`config.mk`:
```
export PLATFORM = asap7
export DESIGN_NAME = fetch_stage_flat
export DESIGN_NICKNAME = d
export VERILOG_FILES = /design/src/rtl/fetch_stage_if.sv /design/src/rtl/fetch_stage.sv /design/src/flat_wrapper.sv
export SDC_FILE = /design/constraint.sdc
export NUM_CORES = 1
export LEC_CHECK = 0
export ABC_AREA = 0
export BUFFER_PORTS_ARGS = -buffer_cell BUFx4_ASAP7_75t_R
export CORE_ASPECT_RATIO = 1.25
export CORE_MARGIN = 0.5
export CORE_UTILIZATION = 54
export CORNER = BC
export DETAILED_ROUTE_END_ITERATION = 10
export PLACE_DENSITY = 0.91
export SLEW_MARGIN = 0
export SYNTH_ARGS = -nofsm -noshare
export SYNTH_HDL_FRONTEND = slang
export SYNTH_SLANG_ARGS = --single-unit
```
`constraint.sdc`:
```
# times in ps, capacitances in fF
create_clock -name clk -period 1617 [get_ports clk]
set_input_delay 485.1 -clock clk [delete_from_list [all_inputs] [get_ports clk]]
set_output_delay 485.1 -clock clk [all_outputs]
set_load 10 [all_outputs]
```
`src/rtl/fetch_stage_if.sv`:
```
// Fetch-stage bundle: instruction-memory request/grant/response handshake plus the IF/ID hand-off.
// master = fetch stage side, slave = memory / pipeline side.
interface fetch_stage_if #(
  parameter int unsigned XLEN = 32
);
  logic            imem_req;
  logic [XLEN-1:0] imem_addr;
  logic            imem_gnt;
  logic            imem_rvalid;
  logic [31:0]     imem_rdata;
  logic            redirect_i;
  logic [XLEN-1:0] redirect_pc_i;
  logic            id_ready;
  logic            if_valid;
  logic [31:0]     if_instr;
  logic [XLEN-1:0] if_pc;
  logic [XLEN-1:0] if_pc_plus4;

  modport master (
    output imem_req, imem_addr, if_valid, if_instr, if_pc, if_pc_plus4,
    input  imem_gnt, imem_rvalid, imem_rdata, redirect_i, redirect_pc_i, id_ready
  );

  modport slave (
    input  imem_req, imem_addr, if_valid, if_instr, if_pc, if_pc_plus4,
    output imem_gnt, imem_rvalid, imem_rdata, redirect_i, redirect_pc_i, id_ready
  );
endinterface

```
`src/rtl/fetch_stage.sv`:
```
// Dragon instruction fetch: owns the PC, issues credit-limited in-order fetches, buffers responses.
// Optional macro DRAGON_FETCH_BYPASS_EN presents a response straight to IF/ID when the buffer is empty.
module fetch_stage #(
  parameter int unsigned     XLEN     = 32,
  parameter logic [XLEN-1:0] RESET_PC = '0,
  parameter int unsigned     DEPTH    = 2
) (
  input logic           clk,
  input logic           reset,
  fetch_stage_if.master bus
);
  localparam int unsigned PW = $clog2(DEPTH);
  localparam int unsigned CW = PW + 1;
  localparam logic [CW:0] DEPTH_C = (CW + 1)'(DEPTH);

  logic [XLEN-1:0] pc;
  logic [CW-1:0]   inflight;
  logic [CW-1:0]   drop_cnt;

  logic [XLEN-1:0] tag_mem [DEPTH];
  logic [PW-1:0]   tag_wr, tag_rd;

  logic [31:0]     fifo_instr [DEPTH];
  logic [XLEN-1:0] fifo_pc    [DEPTH];
  logic [XLEN-1:0] fifo_pc4   [DEPTH];
  logic [PW-1:0]   fifo_wr, fifo_rd;
  logic [CW-1:0]   fifo_count;

  logic            credit_ok, issue, rsp_valid, rsp_keep, rsp_drop;
  logic            fifo_nonempty, push, pop;
  logic [XLEN-1:0] redirect_target;
  logic            unused_redirect_lsb;

  assign redirect_target     = {bus.redirect_pc_i[XLEN-1:2], 2'b00};
  assign unused_redirect_lsb = ^bus.redirect_pc_i[1:0];

  // Dropped-but-owed requests still hold credit, so the buffer can never be overrun.
  assign credit_ok     = ({1'b0, inflight} + {1'b0, fifo_count}) < DEPTH_C;
  assign bus.imem_req  = !reset && !bus.redirect_i && credit_ok;
  assign bus.imem_addr = pc;
  assign issue         = bus.imem_req && bus.imem_gnt;

  assign rsp_valid     = bus.imem_rvalid && (inflight != '0);
  assign rsp_drop      = rsp_valid && (drop_cnt != '0);
  assign rsp_keep      = rsp_valid && (drop_cnt == '0);
  assign fifo_nonempty = fifo_count != '0;
  assign pop           = fifo_nonempty && bus.id_ready && !bus.redirect_i;

`ifdef DRAGON_FETCH_BYPASS_EN
  logic bypass;
  assign bypass          = !fifo_nonempty && rsp_keep && !bus.redirect_i;
  assign bus.if_valid    = (fifo_nonempty || bypass) && !bus.redirect_i;
  assign bus.if_instr    = bypass ? bus.imem_rdata : fifo_instr[fifo_rd];
  assign bus.if_pc       = bypass ? tag_mem[tag_rd] : fifo_pc[fifo_rd];
  assign bus.if_pc_plus4 = bypass ? (tag_mem[tag_rd] + XLEN'(4)) : fifo_pc4[fifo_rd];
  assign push            = rsp_keep && !bus.redirect_i && !(bypass && bus.id_ready);
`else
  assign bus.if_valid    = fifo_nonempty;
  assign bus.if_instr    = fifo_instr[fifo_rd];
  assign bus.if_pc       = fifo_pc[fifo_rd];
  assign bus.if_pc_plus4 = fifo_pc4[fifo_rd];
  assign push            = rsp_keep && !bus.redirect_i;
`endif

  // A redirect converts every response still owed into a drop.
  always_ff @(posedge clk or posedge reset) begin
    if (reset) begin
      pc       <= RESET_PC;
      inflight <= '0;
      drop_cnt <= '0;
    end else begin
      inflight <= inflight + CW'(issue) - CW'(rsp_valid);
      if (bus.redirect_i) begin
        pc       <= redirect_target;
        drop_cnt <= inflight - CW'(rsp_valid);
      end else begin
        if (issue) pc <= pc + XLEN'(4);
        drop_cnt <= drop_cnt - CW'(rsp_drop);
      end
    end
  end

  always_ff @(posedge clk or posedge reset) begin
    if (reset) begin
      tag_wr <= '0;
      tag_rd <= '0;
      for (int i = 0; i < int'(DEPTH); i++) tag_mem[i] <= '0;
    end else if (bus.redirect_i) begin
      tag_wr <= '0;
      tag_rd <= '0;
    end else begin
      if (issue) begin
        tag_mem[tag_wr] <= pc;
        tag_wr          <= tag_wr + PW'(1);
      end
      if (rsp_keep) tag_rd <= tag_rd + PW'(1);
    end
  end

  // Storage is reset too so the head reads as zero while empty after reset.
  always_ff @(posedge clk or posedge reset) begin
    if (reset) begin
      fifo_wr    <= '0;
      fifo_rd    <= '0;
      fifo_count <= '0;
      for (int i = 0; i < int'(DEPTH); i++) begin
        fifo_instr[i] <= '0;
        fifo_pc[i]    <= '0;
        fifo_pc4[i]   <= '0;
      end
    end else if (bus.redirect_i) begin
      fifo_wr    <= '0;
      fifo_rd    <= '0;
      fifo_count <= '0;
    end else begin
      if (push) begin
        fifo_instr[fifo_wr] <= bus.imem_rdata;
        fifo_pc[fifo_wr]    <= tag_mem[tag_rd];
        fifo_pc4[fifo_wr]   <= tag_mem[tag_rd] + XLEN'(4);
        fifo_wr             <= fifo_wr + PW'(1);
      end
      if (pop) fifo_rd <= fifo_rd + PW'(1);
      fifo_count <= fifo_count + CW'(push) - CW'(pop);
    end
  end

  p_no_orphan_rsp: assert property (@(posedge clk) disable iff (reset)
    !(bus.imem_rvalid && (inflight == '0)));

endmodule

```
`src/flat_wrapper.sv`:
```
// flat-port wrapper written by rule: the top's interface ports become plain ports
module fetch_stage_flat 
#(
  parameter int unsigned     XLEN     = 32,
  parameter logic [XLEN-1:0] RESET_PC = '0,
  parameter int unsigned     DEPTH    = 2
)
  (clk, reset, bus_imem_req, bus_imem_addr, bus_if_valid, bus_if_instr, bus_if_pc, bus_if_pc_plus4, bus_imem_gnt, bus_imem_rvalid, bus_imem_rdata, bus_redirect_i, bus_redirect_pc_i, bus_id_ready);
  fetch_stage_if #(.XLEN(XLEN)) bus_i ();
  input logic clk;
  input logic reset;
  output wire logic [$bits(bus_i.imem_req)-1:0] bus_imem_req;
  output wire logic [$bits(bus_i.imem_addr)-1:0] bus_imem_addr;
  output wire logic [$bits(bus_i.if_valid)-1:0] bus_if_valid;
  output wire logic [$bits(bus_i.if_instr)-1:0] bus_if_instr;
  output wire logic [$bits(bus_i.if_pc)-1:0] bus_if_pc;
  output wire logic [$bits(bus_i.if_pc_plus4)-1:0] bus_if_pc_plus4;
  input wire logic [$bits(bus_i.imem_gnt)-1:0] bus_imem_gnt;
  input wire logic [$bits(bus_i.imem_rvalid)-1:0] bus_imem_rvalid;
  input wire logic [$bits(bus_i.imem_rdata)-1:0] bus_imem_rdata;
  input wire logic [$bits(bus_i.redirect_i)-1:0] bus_redirect_i;
  input wire logic [$bits(bus_i.redirect_pc_i)-1:0] bus_redirect_pc_i;
  input wire logic [$bits(bus_i.id_ready)-1:0] bus_id_ready;
  assign bus_imem_req = bus_i.imem_req;
  assign bus_imem_addr = bus_i.imem_addr;
  assign bus_if_valid = bus_i.if_valid;
  assign bus_if_instr = bus_i.if_instr;
  assign bus_if_pc = bus_i.if_pc;
  assign bus_if_pc_plus4 = bus_i.if_pc_plus4;
  assign bus_i.imem_gnt = bus_imem_gnt;
  assign bus_i.imem_rvalid = bus_imem_rvalid;
  assign bus_i.imem_rdata = bus_imem_rdata;
  assign bus_i.redirect_i = bus_redirect_i;
  assign bus_i.redirect_pc_i = bus_redirect_pc_i;
  assign bus_i.id_ready = bus_id_ready;
  fetch_stage #(.XLEN(XLEN), .RESET_PC(RESET_PC), .DEPTH(DEPTH)) u_core (.clk(clk), .reset(reset), .bus(bus_i));
endmodule
```
==> results.py, run 1 <==
metrics = {
    "floorplan": {
        "ios": 200,
        "dieHeight_um": 23.7,
        "coreArea_um2": 412,
        "floorplan.die_area_um2": 456,
        "die_width_um": 19.2,
        "rows": 84,
        "start_util_pct": 54.3,
    },
    "synthesis": {
        "synth_cell_types": 37,
        "yosysSeqAreaShare_pct": 48.2,
        "syn_inst": 1576,
        "synth_top_flop_cell": "DFFASRHQNx1",
        "synth_area_per_cell_um2": 0.142,
        "ys_seq_elements": 284,
        "ys_warn_count": 1,
        "synthArstFlopShare_pct": 100,
        "netlist_area_um2": 223,
    },
    "routing": {
        "routed-wl-m4_um": 570,
        "wl_m3_mm": 2.13,
        "first_iter_violations": 335,
        "routed.top_layer": "M5",
        "drc": 0,
        "firstDrtPassIters": 4,
        "vias": 15200,
        "route.detailed.wl_per_inst_um": 1.97,
        "ant_nets": 0,
        "drt_wl_total_mm": 4.24,
        "route.layer.m2.wl_mm": 1.46,
        "viasPerCell": 7.09,
    },
    "worst_hold_path": {
        "min_from": "u_core.fifo_pc[51]$_DFFE_PP0P_",
        "hp-class": "reg -> reg",
    },
    "global_routing": {
        "grt_max_degree": 142,
        "grt-ovfl-total": 0,
        "grt_pass1_vias": 14100,
        "grt_use_total_pct": 11.3,
        "grt_first_pass_wirelength_mm": 6.86,
    },
    "sta": {
        "clock_skew_ps": 6.19,
        "rsz0062_at_grt": "false",
        "maxSlewHeadroom_pct": -60.9,
        "final_hold_viol_count": 0,
        "drv_slew": 139,
        "fmax_ghz": 0.866,
        "holdWs_ps": 38.0,
        "fin_crit_ps": 1155,
        "setup_violations": 0,
        "setup_tns_ps": 0,
        "timing.final.crit_share_pct": 71.4,
        "worst_pin_slew_ps": 515,
    },
    "clocking": {
        "numCtsBuffers": 16,
        "clock-root-buffer": "BUFx8",
        "post_cts_resized": 0,
        "clkSinkCount": 284,
        "cts_tree": "done",
        "htreeDepth": 1,
        "post_cts.repair.setup_buffers": 0,
        "clk_path_buf_depth": 3,
        "cts_hold_buf": 0,
        "clock_latency_ps": 66,
        "path_clk_slew_ps": 19,
    },
    "setup_path": {
        "critical_path_class": "in -> out",
        "worstPathArrival_ps": 670,
        "r2r-start": "u_core.inflight[0]$_DFF_PP0_",
        "crit_required_ps": 1132,
        "cp_max_fo": 39,
        "start_kind": "input port",
        "crit_start": "bus_redirect_i",
        "end_kind": "output port",
    },
    "placement": {
        "placed_cells": 2120,
        "gp_congestion": 0.571,
        "portBuffers": 191,
        "hpwl_mm": 2.90,
        "dpl_cell_area_um2": 253,
    },
    "job": {
        "cap_violations": 0,
    },
    "pwr": {
        "swShare_pct": 40.0,
        "sequentialPowerShare_pct": 35.0,
        "p_per_area_nw_per_um2": 4970,
        "pwr-share-comb_pct": 49.8,
        "p_leak_nw": 138,
        "p_int_uw": 774,
        "p_sw_uw": 516,
        "peakVddDrop_mv": 1.51,
        "clkPwrFrac_pct": 15.2,
    },
    "layout": {
        "fin_nets": 2040,
        "fin_cells": 2148,
        "most-common-layout-cells": "DFFASRHQNx1, TIEHIx1, OA21x2",
        "drive_gt1_share_pct": 34.5,
        "n_antenna_cell": 0,
        "area_growth_pct": 16.1,
        "fin_area_um2": 260,
        "final_core_util_pct": 63.1,
    },
    "status": {
        "violations": "slew limit",
        "status": "finished, violations left",
    },
}
[sequential cells by signal (all words and copies together), names as in the netlist]
register              count
u_core.inflight           2
u_core.fifo_instr        64
u_core.fifo_count         2
u_core.fifo_wr            1
u_core.tag_mem           60
u_core.tag_wr             1
u_core.bus.imem_addr     30
u_core.tag_rd             1
u_core.drop_cnt           2
u_core.fifo_pc           60
u_core.fifo_pc4          60
u_core.fifo_rd            1
[logic make-up (layout without fill, tap and decap cells)]
kind of cell | count (synthesis) | in the layout | share of synthesized area [%]
AND/OR/NAND/NOR | 524 | 524 | 21.2
AO/OA/AOI/OAI | 471 | 471 | 21.9
flip-flops | 284 | 284 | 48.2
buffers and inverters | 269 | 385 | 6.84
XOR/XNOR | 26 | 26 | 1.87
other | 2 | 290 | 0.0391
[through the flow]
step / setup WS (ps) / power (mW)
after global routing: 457 / 1.32
final: 462 / 1.29
after floorplan: 266 / 0.976
after global placement: 464 / 1.09
after CTS: 465 / 1.29
after detailed placement: 463 / 1.10
[metal layers]
metal  global-route usage [%]  up-vias
M7                          0        -
M6                          0        0
M5                       1.74        0
M4                       2.25       84
M3                       23.4     1070
M2                       27.9     8409
M1                          -     5677
[cell type report]
class	count	area [um^2]
Sequential cell	284	108
Timing Repair Buffer	200	20.4
Inverter	157	6.94
Tie cell	290	12.7
Multi-Input combinational cell	1021	101
Fill cell	1920	152
Tap cell	168	4.90
Clock inverter	6	0.539
Clock buffer	22	5.85
[Yosys cell counts (3+ instances only)]
cell	instances	area share, %
AND2x2	58	2.3
NOR2x1	44	1.7
OR4x1	34	1.6
AO221x1	7	0.46
AND3x1	6	0.23
BUFx3	6	0.23
XOR2x2	9	0.65
OA211x2	16	0.84
AOI21x1	10	0.52
OR5x1	6	0.31
AO21x1	102	4.0
OAI21x1	28	1.5
OR3x1	47	1.8
DFFASRHQNx1	284	48
XNOR2x2	17	1.2
INVx1	156	3.1
OR2x2	63	2.5
AO32x1	17	0.89
OA31x2	3	0.29
NAND2x1	247	9.7
BUFx2	103	3.4
NOR3x1	9	0.65
AND4x1	7	0.32
OA21x2	279	13
[critical path: stages]
cell and delay (ps):
BUFx4 29, INVx1 69, AND4x1 35, OA21x2 17
BUFx4 25
[worst paths after layout]
| kind | slack [ps] | endpoint | depth (start not counted) |
|---|---|---|---|
| max | 462 | bus_imem_req | 5 |
| min | 38 | u_core.fifo_pc[51]$_DFFE_PP0P_ | 1 |
| max reg2reg | 1124 | u_core.fifo_pc4[62]$_DFFE_PP0P_ | 7 |
| min reg2reg | 38 | u_core.fifo_pc[51]$_DFFE_PP0P_ | 1 |
| max in group asynchronous | 850 | u_core.fifo_instr[37]$_DFFE_PP0P_ | 4 |
| min in group asynchronous | 430 | u_core.inflight[1]$_DFF_PP0_ | 2 |
[power groups by stage]
stage	sequential, mW	combinational (mW)	clock [mW]
final	0.451	0.643	0.196
after global routing	0.455	0.663	0.205
after CTS	0.451	0.643	0.198
after detailed placement	0.456	0.641	0
after global placement	0.453	0.635	0
after floorplan	0.453	0.523	0
No activity file was read; power rests on OpenSTA's default activity.
==> run 2: changes to the inputs <==
Settings changed: CORE_UTILIZATION 54 to 59, PLACE_DENSITY 0.91 to 0.94.
Clock period 1617 ps to 1100 ps, I/O delays scaled along.
==> results.py, run 2 (synthesis gave the netlist of run 1 again) <==
metrics = {
    "status": {
        "status": "completed",
    },
    "clocking": {
        "clk_path_buf_depth": 3,
        "path_clk_slew_ps": 14,
        "cts_tree": "done",
        "post_cts.repair.setup_buffers": 0,
        "post_cts_resized": 0,
        "clock-root-buffer": "BUFx8",
        "htreeDepth": 1,
        "cts_hold_buf": 0,
        "clkSinkCount": 284,
        "numCtsBuffers": 15,
        "clock_latency_ps": 67,
    },
    "sta": {
        "final_hold_viol_count": 0,
        "drv_slew": 0,
        "clock_skew_ps": 9.47,
        "setup_tns_ps": 0,
        "maxSlewHeadroom_pct": 18.0,
        "worst_pin_slew_ps": 262,
        "timing.final.crit_share_pct": 78.2,
        "setup_slack_ps": 240,
        "fin_crit_ps": 860,
        "rsz0062_at_grt": "false",
        "setup_violations": 0,
        "fmax_ghz": 1.16,
    },
    "placement": {
        "placed_cells": 2113,
        "dp_slack_ps": 250,
        "portBuffers": 191,
        "hpwl_mm": 2.94,
        "gp_congestion": 0.546,
    },
    "setup_path": {
        "crit_required_ps": 770,
        "crit_chain": "BUFx4, INVx1, AND4x1, OA21x2, BUFx4",
        "worstPathArrival_ps": 530,
        "cp_max_fo": 39,
        "start_kind": "input port",
        "slowest_delay_ps": 71,
        "end_kind": "output port",
        "r2r_setup_slack_ps": 688,
        "cp_common_cell": "BUFx4",
        "crit_path_top_delay_cell": "INVx1",
        "critical_path_class": "in -> out",
    },
    "worst_hold_path": {
        "hp-class": "reg -> reg",
    },
    "routing": {
        "route.detailed.wl_per_inst_um": 2.02,
        "first_iter_violations": 385,
        "viasPerCell": 7.25,
        "ant_nets": 0,
        "vias": 15500,
        "firstDrtPassIters": 4,
        "drt_wl_total_mm": 4.32,
        "drc": 0,
    },
    "floorplan": {
        "coreArea_um2": 374,
        "rows": 80,
        "start_util_pct": 59.7,
        "dieHeight_um": 22.8,
        "floorplan.die_area_um2": 419,
        "ios": 200,
        "die_width_um": 18.4,
    },
    "layout": {
        "fin_nets": 2040,
        "fin_cells": 2137,
        "largest-register": "u_core.fifo_instr",
        "final_core_util_pct": 69.1,
        "n_antenna_cell": 0,
        "area_growth_pct": 15.7,
        "drive_gt1_share_pct": 34.4,
        "most-common-layout-cells": "DFFASRHQNx1, TIEHIx1, OA21x2",
        "largest_reg_flops": 64,
    },
    "job": {
        "cap_violations": 0,
    },
    "global_routing": {
        "use_m4_pct": 2.01,
        "grt-busiest-layer": "M2",
        "grt_use_total_pct": 12.4,
        "grt_max_degree": 136,
        "grt_pass1_vias": 14100,
        "gr-usage-m2_pct": 30.3,
        "grtUsagem3_pct": 26.7,
        "grt_first_pass_wirelength_mm": 6.98,
        "grt-ovfl-total": 0,
    },
    "pwr": {
        "p_per_area_nw_per_um2": 7280,
        "p_leak_nw": 138,
        "peakVddDrop_mv": 3.14,
    },
}
## run 2: changes by cell type in the layout (fill, tap and decap cells not counted)
cell	previous run	this run
BUFx12	1	2
BUFx3	7	8
BUFx8	6	5
INVx5	2	1
BUFx2	1	3
INVx3	0	1
INVx4	5	1
BUFx16f	14	12
## run 2: path summary, 6_finish.rpt
| check | start | endpoint | cells after the start |
|---|---|---|---|
| min in group asynchronous | reset | u_core.inflight[1]$_DFF_PP0_ | 2 |
| max in group asynchronous | reset | u_core.fifo_instr[37]$_DFFE_PP0P_ | 4 |
| worst min-delay path | u_core.fifo_pc[49]$_DFFE_PP0P_ | u_core.fifo_pc[49]$_DFFE_PP0P_ | 1 |
| worst max-delay path | bus_redirect_i | bus_imem_req | 5 |
| worst min register to register | u_core.fifo_pc[49]$_DFFE_PP0P_ | u_core.fifo_pc[49]$_DFFE_PP0P_ | 1 |
| worst max register to register | u_core.inflight[0]$_DFF_PP0_ | u_core.fifo_pc4[30]$_DFFE_PP0P_ | 7 |
## run 2: final cells by class
class / count / area [um^2]
clock buffer: 22 / 5.41
clock inverter: 2 / 0.160
fill: 1793 / 116
inverter: 157 / 6.94
multi-input combinational: 1021 / 101
sequential: 284 / 108
tap: 160 / 4.67
tie: 290 / 12.7
timing repair buffer: 201 / 20.5
## run 2: where the power goes
part	internal (mW)	total [mW]	switching, mW
sequential	0.561	0.665	0.103
combinational	0.427	0.952	0.525
clock	0.137	0.265	0.129
## run 2: worst max-delay path: cells and delay by family
kind / cells / cell delay, ps
buf+inv: 3 / 126
simple gates: 1 / 36
compound gates: 1 / 17
## run 2: layer usage
metal | wire [um] | vias up
M5 | 83 | 0
M4 | 549 | 94
M6 | 0 | 0
M2 | 1440 | 8560
M3 | 2250 | 1158
M7 | 0 | -
M1 | - | 5674
## run 2: stage by stage
stage	hold WS, ps	area [um^2]	power, mW
6_report	38.1	259	1.88
5_1_grt	39.5	259	1.93
2_1_floorplan	36.9	236	1.43
3_3_place_gp	38.0	253	1.61
4_1_cts	38.4	259	1.88
3_5_place_dp	38.3	253	1.62
==> run 3: changes to the inputs <==
Settings changed: CORE_UTILIZATION 59 to 54, PLACE_DENSITY 0.94 to 0.91.
Clock period 1100 ps to 750 ps, I/O delays scaled along.
==> results.py, run 3 (synthesis gave the netlist of run 1 again) <==
metrics = {
    "status": {
        "status": "completed",
    },
    "routing": {
        "drt_wl_total_mm": 4.31,
        "ant_nets": 0,
        "routed-wl-m4_um": 536,
        "first_iter_violations": 395,
        "vias": 15400,
        "route.layer.m2.wl_mm": 1.49,
        "firstDrtPassIters": 4,
        "viasPerCell": 7.17,
        "drc": 0,
        "wl_m3_mm": 2.21,
        "route.detailed.wl_per_inst_um": 2.00,
    },
    "sta": {
        "clock_skew_ps": 6.67,
        "fmax_ghz": 1.77,
        "worst_pin_slew_ps": 247,
        "setup_tns_ps": 0,
        "final_hold_viol_count": 0,
        "timing.final.crit_share_pct": 75.4,
        "setup_violations": 0,
        "setup_slack_ps": 185,
        "fin_crit_ps": 565,
        "maxSlewHeadroom_pct": 22.8,
        "rsz0062_at_grt": "false",
        "drv_slew": 0,
    },
    "layout": {
        "seq_area_um2": 108,
        "final_core_util_pct": 63.4,
        "n_antenna_cell": 0,
        "most-common-layout-cells": "DFFASRHQNx1, TIEHIx1, OA21x2",
        "fillers": 1914,
        "fin_nets": 2045,
        "largest_reg_flops": 64,
        "area_growth_pct": 16.7,
        "multiInputGateArea_um2": 101,
        "drive_gt1_share_pct": 34.7,
        "largest-register": "u_core.fifo_instr",
    },
    "setup_path": {
        "crit_cells": 5,
        "r2r-start": "u_core.tag_rd$_DFFE_PP0P_",
        "cp_common_cell": "BUFx4",
        "start_kind": "input port",
        "timing.critical_path.to": "bus_imem_req",
        "slowest_delay_ps": 28,
        "crit_required_ps": 525,
        "crit_family": "buffers and inverters",
        "end_kind": "output port",
        "crit_start": "bus_redirect_i",
        "cp_max_fo": 39,
        "critical_path_class": "in -> out",
        "crit_chain": "BUFx4, INVx1, AND4x1, OA21x2, BUFx4",
        "r2r_setup_slack_ps": 296,
        "worstPathArrival_ps": 340,
        "reg2reg_depth": 6,
        "r2r-end": "u_core.fifo_pc4[58]$_DFFE_PP0P_",
        "crit_path_top_delay_cell": "BUFx4",
        "crit_buf_inv": 3,
    },
    "floorplan": {
        "ios": 200,
        "start_util_pct": 54.3,
        "die_width_um": 19.2,
        "coreArea_um2": 412,
        "dieHeight_um": 23.7,
        "floorplan.die_area_um2": 456,
        "rows": 84,
    },
    "placement": {
        "portBuffers": 191,
        "hpwl_mm": 2.94,
        "gp_congestion": 0.573,
        "dp_slack_ps": 172,
    },
    "clocking": {
        "clock_latency_ps": 66,
        "clock-root-buffer": "BUFx8",
        "clkSinkCount": 284,
        "post_cts_resized": 0,
        "numCtsBuffers": 16,
        "clk_path_buf_depth": 3,
        "cts_hold_buf": 0,
        "htreeDepth": 1,
        "path_clk_slew_ps": 15,
        "cts_tree": "done",
        "post_cts.repair.setup_buffers": 0,
    },
    "pwr": {
        "swShare_pct": 39.8,
        "p_leak_nw": 140,
        "peakVddDrop_mv": 2.96,
        "p_per_area_nw_per_um2": 10700,
        "clkPwrFrac_pct": 15.5,
        "pwr-share-comb_pct": 49.7,
        "p_int_mw": 1.69,
        "p_sw_mw": 1.12,
        "sequentialPowerShare_pct": 34.9,
    },
    "global_routing": {
        "grt_use_total_pct": 11.4,
        "grt-ovfl-total": 0,
        "grt_max_degree": 143,
        "grt_pass1_vias": 14000,
        "grt_first_pass_wirelength_mm": 6.89,
    },
    "job": {
        "cap_violations": 0,
    },
    "worst_hold_path": {
        "hp-class": "reg -> reg",
    },
}
[run 3: changes by cell type in the layout (fill, tap and decap cells not counted), sizes merged]
| cell | previous run | this run |
|---|---|---|
| BUF | 223 | 231 |
[run 3: area by class of cell]
cell class	instances	area share (%)
Clock inverter	2	0.0671
Tie cell	290	4.86
Sequential cell	284	41.3
Inverter	157	2.66
Multi-Input combinational cell	1021	38.6
Tap cell	168	1.88
Timing Repair Buffer	205	8.21
Clock buffer	26	2.46
[run 3: power by group through the flow]
stage / logic (mW) / clock network (mW) / registers, mW
global placement: 1.37 / 0 / 0.983
finish: 1.39 / 0.434 / 0.976
CTS: 1.39 / 0.435 / 0.977
detailed placement: 1.39 / 0 / 0.989
floorplan: 1.13 / 0 / 0.974
global route: 1.44 / 0.450 / 0.987
[run 3: how the worst min path moves through the flow]
| stage | from | endpoint | slack, ps | depth (start not counted) |
|---|---|---|---|---|
| 6_report | u_core.fifo_pc[51]$_DFFE_PP0P_ | u_core.fifo_pc[51]$_DFFE_PP0P_ | 38 | 1 |
| 5_1_grt | u_core.fifo_pc[45]$_DFFE_PP0P_ | u_core.fifo_pc[45]$_DFFE_PP0P_ | 39 | 1 |
| 4_1_cts | u_core.fifo_pc[50]$_DFFE_PP0P_ | u_core.fifo_pc[50]$_DFFE_PP0P_ | 39 | 1 |
| 3_5_place_dp | u_core.fifo_pc[53]$_DFFE_PP0P_ | u_core.fifo_pc[53]$_DFFE_PP0P_ | 38 | 1 |
| 3_3_place_gp | u_core.fifo_pc[2]$_DFFE_PP0P_ | u_core.fifo_pc[2]$_DFFE_PP0P_ | 38 | 1 |
| 2_1_floorplan | u_core.fifo_pc[2]$_DFFE_PP0P_ | u_core.fifo_pc[2]$_DFFE_PP0P_ | 37 | 1 |
[run 3: per-layer routing]
metal / track usage (%) / part of all wire [%]
M7: 0 / 0
M5: 1.68 / 1.7
M6: 0 / 0
M2: 28.2 / 35
M3: 23.8 / 51
M4: 1.96 / 12
[run 3: per-stage QoR]
stage / power, mW / hold slack (ps) / std cells / area (um^2)
after CTS: 2.80 / 38.7 / 2151 / 260
after global routing: 2.87 / 39.4 / 2153 / 261
final: 2.80 / 38.3 / 2153 / 261
after global placement: 2.35 / 37.8 / 2123 / 254
after detailed placement: 2.38 / 38.5 / 2123 / 254
after floorplan: 2.10 / 36.9 / 1864 / 236
